## config.mk

```make
export PLATFORM = ihp-sg13g2
export DESIGN_NAME = tx_feeder
export DESIGN_NICKNAME = d
export VERILOG_FILES = /design/src/rtl/tx_feeder.sv
export SDC_FILE = /design/constraint.sdc
export NUM_CORES = 1
export LEC_CHECK = 0
export ABC_AREA = 1
export BUFFER_PORTS_ARGS = -buffer_cell sg13g2_buf_2
export CAP_MARGIN = 0
export CORE_MARGIN = 18
export CORE_UTILIZATION = 31
export DETAILED_ROUTE_END_ITERATION = 16
export PLACE_DENSITY = 0.48
export SYNTH_ARGS = -nofsm -noshare
export SYNTH_HDL_FRONTEND = slang
export SYNTH_SLANG_ARGS = --single-unit
```

## constraint.sdc

```tcl
create_clock -name CLK -period 1.6 [get_ports CLK]
set_input_delay 0.16 -clock CLK [delete_from_list [all_inputs] [get_ports CLK]]
set_output_delay 0.16 -clock CLK [all_outputs]
set_load 0.02 [all_outputs]
```

## src/rtl/tx_feeder.sv

```systemverilog
// -----------------------------------------------------------------------------
// tx_feeder
//   Circular FIFO that buffers producer words and feeds them, one frame at a
//   time, to a UART transmitter through a request/acknowledge handshake.
//
// Ports
//   CLK        in   clock, rising edge
//   RST        in   asynchronous reset, active low
//   WR_EN      in   producer write strobe (one word per cycle)
//   WR_DATA    in   word to enqueue
//   FULL       out  FIFO holds DEPTH words
//   EMPTY      out  FIFO holds zero words
//   COUNT      out  FIFO occupancy (the word held in P_DATA is not counted)
//   OVERFLOW   out  sticky: a write was attempted while FULL
//   P_DATA     out  registered word presented to the transmitter
//   DATA_VALID out  registered request to the transmitter to accept P_DATA
//   DATA_OK    in   transmitter acknowledge, one cycle
//   Busy       in   transmitter frame-in-progress
//   DBG_STATE  out  control FSM state (IDLE=0, REQ=1, WAIT_BUSY=2, WAIT_DONE=3)
//
// Handshake: the FSM pops the head word into P_DATA when it leaves IDLE and
// raises DATA_VALID for as long as it sits in REQ. DATA_OK is only honoured
// in REQ. After the acknowledge the FSM waits for Busy to rise and then fall
// before it may pop the next word, so frames can never overlap.
// -----------------------------------------------------------------------------
module tx_feeder #(
  parameter int DATA_WIDTH = 8,
  parameter int DEPTH      = 8,
  localparam int AW        = $clog2(DEPTH),
  localparam int CW        = AW + 1
) (
  input  logic                  CLK,
  input  logic                  RST,
  input  logic                  WR_EN,
  input  logic [DATA_WIDTH-1:0] WR_DATA,
  output logic                  FULL,
  output logic                  EMPTY,
  output logic [CW-1:0]         COUNT,
  output logic                  OVERFLOW,
  output logic [DATA_WIDTH-1:0] P_DATA,
  output logic                  DATA_VALID,
  input  logic                  DATA_OK,
  input  logic                  Busy,
  output logic [1:0]            DBG_STATE
);

  typedef enum logic [1:0] {
    IDLE      = 2'd0,
    REQ       = 2'd1,
    WAIT_BUSY = 2'd2,
    WAIT_DONE = 2'd3
  } state_t;

  state_t                state_q, state_d;
  logic [DATA_WIDTH-1:0] mem_q [DEPTH];
  logic [AW-1:0]         wr_ptr_q, wr_ptr_d;
  logic [AW-1:0]         rd_ptr_q, rd_ptr_d;
  logic [CW-1:0]         count_q, count_d;
  logic                  full_q, full_d;
  logic                  empty_q, empty_d;
  logic                  overflow_q, overflow_d;
  logic [DATA_WIDTH-1:0] p_data_q, p_data_d;
  logic                  data_valid_q, data_valid_d;
  logic                  do_write;
  logic                  do_pop;

  // A write to a full FIFO is rejected even when a pop frees a slot in the
  // same cycle; FULL is the registered flag, not a look-ahead.
  assign do_write = WR_EN && !full_q;
  assign do_pop   = (state_q == IDLE) && !empty_q;

  // Storage is not reset; only pointers/count define what is valid.
  always_ff @(posedge CLK) begin
    if (do_write) begin
      mem_q[wr_ptr_q] <= WR_DATA;
    end
  end

  // Datapath next-state: pointers wrap naturally at DEPTH (power of two).
  always_comb begin
    wr_ptr_d   = wr_ptr_q;
    rd_ptr_d   = rd_ptr_q;
    count_d    = count_q;
    overflow_d = overflow_q;
    p_data_d   = p_data_q;
    if (do_write) begin
      wr_ptr_d = wr_ptr_q + AW'(1);
    end
    if (do_pop) begin
      rd_ptr_d = rd_ptr_q + AW'(1);
      p_data_d = mem_q[rd_ptr_q];
    end
    if (WR_EN && full_q) begin
      overflow_d = 1'b1;
    end
    case ({do_write, do_pop})
      2'b10:   count_d = count_q + CW'(1);
      2'b01:   count_d = count_q - CW'(1);
      default: count_d = count_q;
    endcase
    full_d  = (count_d == CW'(DEPTH));
    empty_d = (count_d == '0);
  end

  // Control FSM next-state; DATA_VALID is registered from the next state so
  // it is a clean flop output that is high exactly while the FSM is in REQ.
  always_comb begin
    state_d = state_q;
    case (state_q)
      IDLE:      if (!empty_q) state_d = REQ;
      REQ:       if (DATA_OK)  state_d = WAIT_BUSY;
      WAIT_BUSY: if (Busy)     state_d = WAIT_DONE;
      WAIT_DONE: if (!Busy)    state_d = IDLE;
      default:                 state_d = IDLE;
    endcase
    data_valid_d = (state_d == REQ);
  end

  always_ff @(posedge CLK or negedge RST) begin
    if (!RST) begin
      state_q      <= IDLE;
      wr_ptr_q     <= '0;
      rd_ptr_q     <= '0;
      count_q      <= '0;
      full_q       <= 1'b0;
      empty_q      <= 1'b1;
      overflow_q   <= 1'b0;
      p_data_q     <= '0;
      data_valid_q <= 1'b0;
    end else begin
      state_q      <= state_d;
      wr_ptr_q     <= wr_ptr_d;
      rd_ptr_q     <= rd_ptr_d;
      count_q      <= count_d;
      full_q       <= full_d;
      empty_q      <= empty_d;
      overflow_q   <= overflow_d;
      p_data_q     <= p_data_d;
      data_valid_q <= data_valid_d;
    end
  end

  assign FULL       = full_q;
  assign EMPTY      = empty_q;
  assign COUNT      = count_q;
  assign OVERFLOW   = overflow_q;
  assign P_DATA     = p_data_q;
  assign DATA_VALID = data_valid_q;
  assign DBG_STATE  = state_q;

endmodule

```

==> results of run 1 <==
## synth_stat cells, drive strengths merged
cell / n
nand4: 2
a221oi: 2
a22oi: 8
a21oi: 26
nand3: 38
nor2: 26
tiehi: 1
xnor2: 9
o21ai: 69
a21o: 2
nor2b: 1
nand2: 72
buf: 21
nor3: 5
nand2b: 25
inv: 35
dfrbpq: 88
## routing by layer
metal / share of wire, % / GRT usage (%) / up-vias
Metal1: - / - / 1703
Metal5: 0 / 0 / -
Metal3: 48 / 9.61 / 20
Metal4: 0.45 / 0 / 0
Metal2: 51 / 13.3 / 1458
## sequential cells by signal (all words and copies together), names as in the netlist
register / flops
rd_ptr_q: 3
mem_q: 64
P_DATA: 8
FULL: 1
DATA_VALID: 1
wr_ptr_q: 3
OVERFLOW: 1
EMPTY: 1
COUNT: 4
DBG_STATE: 2
## cell families (layout without fill, tap and decap cells)
group	count (synthesis)	in the layout	synth area share (%)
buffers and inverters	56	125	5.64
other	1	64	0.0999
xor gates and xnor gates	9	9	1.80
AOI/OAI and AO/OA	107	107	13.8
and+or+nand+nor	169	169	19.3
DFF	88	88	59.3
## worst max path at each step
stage / endpoint
2_1_floorplan: EMPTY$_DFF_PN1_
3_3_place_gp: FULL$_DFF_PN0_
3_5_place_dp: FULL$_DFF_PN0_
4_1_cts: FULL$_DFF_PN0_
5_1_grt: FULL$_DFF_PN0_
6_report: FULL$_DFF_PN0_
## final cells by class
type,instances,area [um^2]
fill,1470,14200
clock inverter,8,43.5
multi-input combinational,285,2540
timing repair buffer,65,530
clock buffer,17,749
inverter,35,200
tie,64,464
sequential,88,4310
## tightest hold or removal path: stages
cell     delay (ns)
buf_2          0.06
nand2_1        0.04
o21ai_1        0.04
## per-stage QoR
stage | worst slack (ns) | cells
6_report | 0.311 | 562
5_1_grt | 0.106 | 562
4_1_cts | 0.276 | 562
3_5_place_dp | 0.277 | 537
3_3_place_gp | 0.291 | 537
2_1_floorplan | 0.536 | 493
## report_power, final
part           internal, mW  total, mW  switching (mW)
Clock                  1.51       2.21           0.695
Combinational         0.891       2.28            1.39
Sequential             4.38       4.81           0.425
Total                  6.78       9.29            2.51
==> impl_metrics.toml, run 1 <==
[worst_setup_path]
path_cells = "nor3_2, inv_1, nand4_1, nand2_1, xnor2_1, inv_1, nor3_1"
cp-start-kind = "flop"
timing.critical_path.max_delay_family = "simple AND/OR/NAND/NOR gates"
max_stage_delay_ns = 0.23
r2r-start = "DBG_STATE[1]$_DFF_PN0_"
crit_type = "reg -> reg"
r2r_cells = 7
crit_start = "DBG_STATE[1]$_DFF_PN0_"
reg2reg_slack_ns = 0.31
critical_path_cell_count = 7
critPathRequiredTime_ns = 1.75
cp-end-kind = "flop"
worst-path-buf-inv = 2
reg2reg_to = "FULL$_DFF_PN0_"
critPathArrivalTime_ns = 1.44
cpMostUsedCell = "inv_1"
path_max_fanout = 7
slowest_stage = "nor3_2"

[global_routing]
grt_pass1_wl_um = 22200
grt_overflow = 0
grt_usage_pct = 5.62
grt_start_max_net_pins = 17
grt_pass1_vias = 3301
antenna_found_initial = 0

[placement]
routabilityCongestion = 0.494
hpwl_um = 10800
port_buffers = 30
placed_cell_area_mm2 = 0.00804

[finish]
fin_util_pct = 38.3
fin_area_mm2 = 0.00883
layout_common_cells = "dfrbpq_1, nand2_1, o21ai_1"
final_common_cell = "dfrbpq_1"
drive_gt1_share_pct = 10.7
area_delta_synth_final_pct = 21.6
num_antenna_cells = 0
final_nets = 569

[hold_path]
worstHoldStart = "WR_DATA[1]"
hold_end = "mem_q[5][1]$_DFFE_PP_"
hp-class = "in -> reg"
holdPathStages = 3

[timing]
relSlewSlack_pct = 85.2
min_period_over_period_pct = 80.6
rsz0062_at_grt = "false"
drv_fanout = 1
final_hold_viol_count = 0
finalSetupTns_ns = 0
fin_crit_ns = 1.29
fmax_mhz = 776
holdWs_ns = 0.0351
fin_worst_skew_ns = 0.0120
worst_slew_pin_slew_ns = 0.371
setup_viol = 0
drv_slew = 0

[floorplanning]
fp.dieH_um = 189
design.die.area_mm2 = 0.0358
coreArea_mm2 = 0.0231
floorplan.initialDensity_pct = 31.5
row_count = 40
well_tap_count = 0
fp.dieW_um = 189
io_pins = 31

[drt]
vias = 3181
antenna_left = 0
wl_metal2_um = 7190
wl_metal3_um = 6760
routed_wl_um = 14000
via_per_inst = 5.66
first_pass_iters = 4
drtIter0Drc = 197
metal4_length_um = 63
drcViolationCount = 0
wire_per_inst_um = 24.9

[logic_synthesis]
synthTopCellsByArea = "dfrbpq_1, o21ai_1, nand2_1"
synth_area_mm2 = 0.00726
yosys_warnings = 1
syn_inst = 430
synth_top_area_share_pct = 59.3
ys_ff_latch = 88
syn_avg_cell_area_um2 = 16.9
ys_types = 25
synth_top_area_cell = "dfrbpq_1"
synth-seq-area-share_pct = 59.3

[power_and_ir_drop]
ir_worst_vdd_mv = 10.0
p_leak_nw = 934
p_per_area_mw_per_mm2 = 1050
fin_total_pwr_mw = 9.29

[clock_network]
cts_repair_resize_count = 0
clock-sinks = 88
hold_buffers = 0
worstSkewPairLatency_ns = 0.30
clk_pin_slew_worst_paths_ns = 0.03
cts_setup_buffers = 0
cts_tree = "done"
clockBufferDepth = 2
cts_made_buffers = 17
root_buffer = "buf_8"
htreeDepth = 4

[flow_run]
cap_viol_max_count = 0

[run_status]
violations = "max-fanout violations"
outcome = "complete, but fails checks"
Power figures use the tool's default switching activity.
==> run 2: changes to the inputs <==
--- a/config.mk
+++ b/config.mk
@@ -5,7 +5,7 @@
 export SDC_FILE = /design/constraint.sdc
 export NUM_CORES = 1
 export LEC_CHECK = 0
-export ABC_AREA = 1
+export ABC_AREA = 0
 export BUFFER_PORTS_ARGS = -buffer_cell sg13g2_buf_2
 export CAP_MARGIN = 0
 export CORE_MARGIN = 18
==> constraint.sdc (replaced) <==
create_clock -name CLK -period 1.23 [get_ports CLK]
set_input_delay 0.123 -clock CLK [delete_from_list [all_inputs] [get_ports CLK]]
set_output_delay 0.123 -clock CLK [all_outputs]
set_load 0.02 [all_outputs]
==> impl_metrics.toml, run 2 <==
[finish]
final_nets = 418
regArea_mm2 = 0.00431
layout_common_cells = "dfrbpq_1, mux2_1, tiehi"
regMostFlops = "mem_q"
area_delta_synth_final_pct = 22.0
fill_cells = 1393
multiInputGateArea_mm2 = 0.00275
largest_reg_flops = 64
drive_gt1_share_pct = 16.5
final_common_cell = "dfrbpq_1"
num_antenna_cells = 0

[logic_synthesis]
synth-seq-area-share_pct = 59.3
synth_common_cells = "dfrbpq_1, mux2_1, mux4_1"
syn_avg_cell_area_um2 = 26.3
synth_area_mm2 = 0.00726
syn_inst = 276
ys_types = 33
synth_top_area_share_pct = 59.3
synth.most_common_cell = "dfrbpq_1"
ys_ff_latch = 88
synthTopCellsByArea = "dfrbpq_1, mux2_1, mux4_1"
yosys_warnings = 1
synth-main-ff-cell = "dfrbpq_1"
synth_top_area_cell = "dfrbpq_1"

[timing]
min_period_over_period_pct = 87.4
drv_fanout = 1
setup_viol = 0
drv_slew = 0
rsz0062_at_grt = "false"
final_hold_viol_count = 0
finalSetupTns_ns = 0
worst_slew_pin_slew_ns = 0.260
fin_worst_skew_ns = 0.0105
relSlewSlack_pct = 89.6
fin_crit_ns = 1.07
fmax_mhz = 931

[flow_run]
cap_viol_max_count = 0

[drt]
routed_wl_um = 12300
first_pass_iters = 4
wl_metal2_um = 6490
metal4_length_um = 21
via_per_inst = 5.81
top_layer = "Metal4"
wire_per_inst_um = 30.0
drtIter0Drc = 118
vias = 2386
antenna_left = 0
drcViolationCount = 0
wl_metal3_um = 5820

[hold_path]
holdPathStages = 3
hold_end = "DBG_STATE[1]$_DFF_PN0_"
worstHoldStart = "DATA_OK"
hp-class = "in -> reg"

[floorplanning]
fp.dieH_um = 189
fp.dieW_um = 189
well_tap_count = 0
io_pins = 31
coreArea_mm2 = 0.0231
design.die.area_mm2 = 0.0358
row_count = 40
floorplan.initialDensity_pct = 31.5

[power_and_ir_drop]
p_leak_nw = 950
seqPwrFrac_pct = 51.3
internal_power_mw = 9.68
power_switching_share_pct = 22.4
pwr-share-clk_pct = 22.9
fin_total_pwr_mw = 12.5
p_per_area_mw_per_mm2 = 1410
p_switching_mw = 2.80
ir_worst_vdd_mv = 6.83
p_comb_share_pct = 25.8

[worst_setup_path]
path_max_fanout = 8
cp-start-kind = "flop"
reg2reg_slack_ns = 0.16
crit_type = "reg -> reg"
r2r-start = "DBG_STATE[0]$_DFF_PN0_"
critPathRequiredTime_ns = 1.39
reg2reg_to = "EMPTY$_DFF_PN1_"
cp-end-kind = "flop"
critPathArrivalTime_ns = 1.24
r2r_cells = 5

[clock_network]
hold_buffers = 0
clockBufferDepth = 2
cts_made_buffers = 17
clk_pin_slew_worst_paths_ns = 0.03
clock-sinks = 88
cts_setup_buffers = 0
worstSkewPairLatency_ns = 0.30
htreeDepth = 4
cts_tree = "done"
root_buffer = "buf_8"
cts_repair_resize_count = 0

[placement]
routabilityCongestion = 0.476
hpwl_um = 8800
port_buffers = 30

[global_routing]
grt_overflow = 0
grt_pass1_wl_um = 18800
grt_usage_pct = 4.88
antenna_found_initial = 0
grt_pass1_vias = 2652
grt_start_max_net_pins = 17

[run_status]
outcome = "complete, but fails checks"
violations = "max-fanout violations"
run 2: cell count changes after synthesis, moves of 4 or more:
cell	change
nand3b_1	+4
nor2b_1	+11
inv_1	-31
nand2b_1	-22
a21oi_1	-15
mux2_1	+64
mux4_1	+16
buf_1	-8
nand3_1	-33
a22oi_1	-6
nor2_1	-20
nand2_1	-60
o21ai_1	-60
run 2: worst max-delay path, cell delays in order, from the launching register on:
cell,delay (ns)
dfrbpq_1,0.22
nor2_1,0.10
nand2_1,0.23
and4_1,0.19
a21o_1,0.13
a22oi_1,0.07
run 2: final cells by class:
cell class                 instances  share of cell area, %
clock buffer                      17                   8.46
clock inverter                     8                  0.492
inverter                           1                 0.0614
multi-input combinational        173                   31.1
sequential                        88                   48.7
tie                               64                   5.24
timing repair buffer              60                   6.00
run 2: power groups by stage:
| stage | sequential [mW] | combinational, mW | clock, mW |
|---|---|---|---|
| global placement | 6.44 | 3.25 | 0 |
| finish | 6.40 | 3.22 | 2.86 |
| floorplan | 6.32 | 2.51 | 0 |
| CTS | 6.42 | 3.28 | 2.91 |
| global route | 6.53 | 3.52 | 3.02 |
| detailed placement | 6.45 | 3.26 | 0 |
run 2: per-stage QoR:
step	worst slack [ns]	cells	util, %	hold slack, ns	area, um^2
floorplan	0.148	339	-	0.220	7720
detailed placement	0.152	386	35.0	0.275	8070
finish	0.155	411	38.4	0.0393	8860
CTS	0.132	411	38.4	0.0255	8860
global route	0.0383	411	38.4	0.0283	8860
global placement	0.149	386	35.0	0.272	8070
run 2: worst max-delay path by stage:
stage / start / endpoint / slack (ns)
after detailed placement: FULL$_DFF_PN0_ / mem_q[7][1]$_DFFE_PP_ / 0.15
after global routing: FULL$_DFF_PN0_ / EMPTY$_DFF_PN1_ / 0.04
after CTS: FULL$_DFF_PN0_ / mem_q[7][0]$_DFFE_PP_ / 0.13
final: DBG_STATE[0]$_DFF_PN0_ / EMPTY$_DFF_PN1_ / 0.16
after floorplan: FULL$_DFF_PN0_ / mem_q[2][0]$_DFFE_PP_ / 0.15
after global placement: rd_ptr_q[0]$_DFFE_PN0P_ / P_DATA[4]$_DFFE_PN0P_ / 0.15
run 2: logic make-up after synthesis:
kind of cell    count (synthesis)  synth area share [%]
mux                            80                  24.4
compound gates                 24                  3.15
simple gates                   58                  8.19
buf+inv                        14                  2.65
other cells                     1                0.0999
flops                          88                  59.3
xor+xnor                       11                  2.20
run 2: per-layer routing:
layer / global-route usage [%] / vias up
Metal5: 0 / -
Metal4: 0 / 0
Metal3: 8.23 / 6
Metal2: 11.7 / 1088
Metal1: - / 1292
==> run 3: changes to the inputs <==
--- a/config.mk
+++ b/config.mk
@@ -8,7 +8,7 @@
 export ABC_AREA = 0
 export BUFFER_PORTS_ARGS = -buffer_cell sg13g2_buf_2
 export CAP_MARGIN = 0
-export CORE_MARGIN = 18
+export CORE_MARGIN = 20
 export CORE_UTILIZATION = 31
 export DETAILED_ROUTE_END_ITERATION = 16
 export PLACE_DENSITY = 0.48
==> impl_metrics.toml, run 3 (synthesized netlist as in run 2, its figures left out) <==
[timing]
setup_viol = 0
worst_slew_pin_slew_ns = 0.204
final_hold_viol_count = 0
relSlewSlack_pct = 91.9
drv_fanout = 1
fin_crit_ns = 1.08
rsz0062_at_grt = "false"
drv_slew = 0
min_period_over_period_pct = 87.5
finalSetupTns_ns = 0
fmax_mhz = 930
fin_worst_skew_ns = 0.00449

[worst_setup_path]
path_max_fanout = 8
critPathRequiredTime_ns = 1.39
path_cells = "nor2_1, nand2_1, buf_1, buf_1, o21ai_1"
cp-end-kind = "flop"
cp-start-kind = "flop"
reg2reg_slack_ns = 0.15
r2r-start = "DBG_STATE[0]$_DFF_PN0_"
critPathArrivalTime_ns = 1.24
crit_type = "reg -> reg"
cpMostUsedCell = "buf_1"
max_stage_delay_ns = 0.22
r2r_cells = 5
reg2reg_to = "P_DATA[6]$_DFFE_PN0P_"
slowest_stage = "dfrbpq_1"

[hold_path]
holdPathStages = 3
hold_end = "DBG_STATE[1]$_DFF_PN0_"
hp-class = "in -> reg"
worstHoldStart = "Busy"

[finish]
regMostFlops = "mem_q"
area_delta_synth_final_pct = 22.2
num_antenna_cells = 0
final_nets = 416
largest_reg_flops = 64
fill_cells = 1365
drive_gt1_share_pct = 17.4
final_common_cell = "dfrbpq_1"
layout_common_cells = "dfrbpq_1, mux2_1, tiehi"
fin_area_mm2 = 0.00887

[placement]
placed_cell_area_mm2 = 0.00806
port_buffers = 30
routabilityCongestion = 0.469
hpwl_um = 8580

[drt]
drcViolationCount = 0
vias = 2350
first_pass_iters = 4
antenna_left = 0
via_per_inst = 5.75
drtIter0Drc = 80
routed_wl_um = 12300
wire_per_inst_um = 30.1

[clock_network]
htreeDepth = 4
cts_made_buffers = 17
clockBufferDepth = 2
clock-sinks = 88
clk_pin_slew_worst_paths_ns = 0.03
cts_tree = "done"
worstSkewPairLatency_ns = 0.30
cts_setup_buffers = 0
root_buffer = "buf_8"

[floorplanning]
design.die.area_mm2 = 0.0373
floorplan.initialDensity_pct = 32.3
fp.dieW_um = 193
coreArea_mm2 = 0.0225
well_tap_count = 0
io_pins = 31
row_count = 39
fp.dieH_um = 193

[run_status]
outcome = "complete, but fails checks"
violations = "max-fanout violations"

[global_routing]
grt_overflow = 0
antenna_found_initial = 0
grt_pass1_wl_um = 18800
grt_usage_pct = 4.74
grt_pass1_vias = 2628
grt_start_max_net_pins = 17

[power_and_ir_drop]
ir_worst_vdd_mv = 16.3
p_leak_nw = 909
p_per_area_mw_per_mm2 = 1410

[flow_run]
cap_viol_max_count = 0
## run 3: cell count changes in the layout (fill, tap and decap cells not counted)
cell / delta
buf_1: -5
buf_2: +1
dlygate4sd3_1: +1
dfrbpq_2: +1
dfrbpq_1: -1
buf_8: +1
## run 3: how the worst max path moves through the flow
| stage | startpoint | endpoint | slack, ns | cells after the start |
|---|---|---|---|---|
| after floorplan | FULL$_DFF_PN0_ | mem_q[2][0]$_DFFE_PP_ | 0.15 | 4 |
| after global placement | rd_ptr_q[1]$_DFFE_PN0P_ | P_DATA[2]$_DFFE_PN0P_ | 0.06 | 5 |
| after detailed placement | rd_ptr_q[1]$_DFFE_PN0P_ | P_DATA[0]$_DFFE_PN0P_ | 0.03 | 4 |
| after CTS | rd_ptr_q[1]$_DFFE_PN0P_ | P_DATA[0]$_DFFE_PN0P_ | 0.03 | 5 |
| after global routing | DBG_STATE[0]$_DFF_PN0_ | P_DATA[6]$_DFFE_PN0P_ | 0.04 | 5 |
| final | DBG_STATE[0]$_DFF_PN0_ | P_DATA[6]$_DFFE_PN0P_ | 0.15 | 5 |
## run 3: through the flow
stage	worst slack, ns	total power [mW]	std cells	util [%]	hold WS [ns]
after global routing	0.0355	13.1	409	39.4	0.0178
final	0.154	12.5	409	39.4	0.0419
after detailed placement	0.0265	9.68	383	35.8	0.280
after floorplan	0.148	8.83	339	-	0.220
after global placement	0.0593	9.65	383	35.8	0.276
after CTS	0.0339	12.6	409	39.4	0.0186
## run 3: final cells by class
type                    instances  area [um^2]  area share (%)
inverters                       1         5.44          0.0613
tie cells                      64          464            5.23
clock inverters                 8         43.5           0.491
flip-flops and latches         88         4310            48.6
multi-input cells             173         2750            31.0
repair buffers                 58          544            6.13
clock buffers                  17          749            8.44
## run 3: what timing repair did
action	CTS	global route
hold buffers	1	0
endpoints found under the hold margin	1	0
gates resized for setup	0	1
setup endpoints to repair	0	3
## run 3: power breakdown
group | internal (mW) | total (mW) | switching, mW
logic | 1.91 | 3.16 | 1.25
clock network | 1.96 | 2.88 | 0.917
registers | 5.81 | 6.43 | 0.624
total | 9.68 | 12.5 | 2.79
## run 3: metal layers
metal	wire, um	GRT usage [%]
Metal3	5890	8.34
Metal2	6380	10.8
Metal5	0	0
Metal4	57	0
## run 3: critical path: cells and delay by family, from the launching register on
kind | cells | cell delay, ns
AOI/OAI and AO/OA | 1 | 0.12
DFF | 1 | 0.22
buffers and inverters | 2 | 0.32
and+or+nand+nor | 2 | 0.27
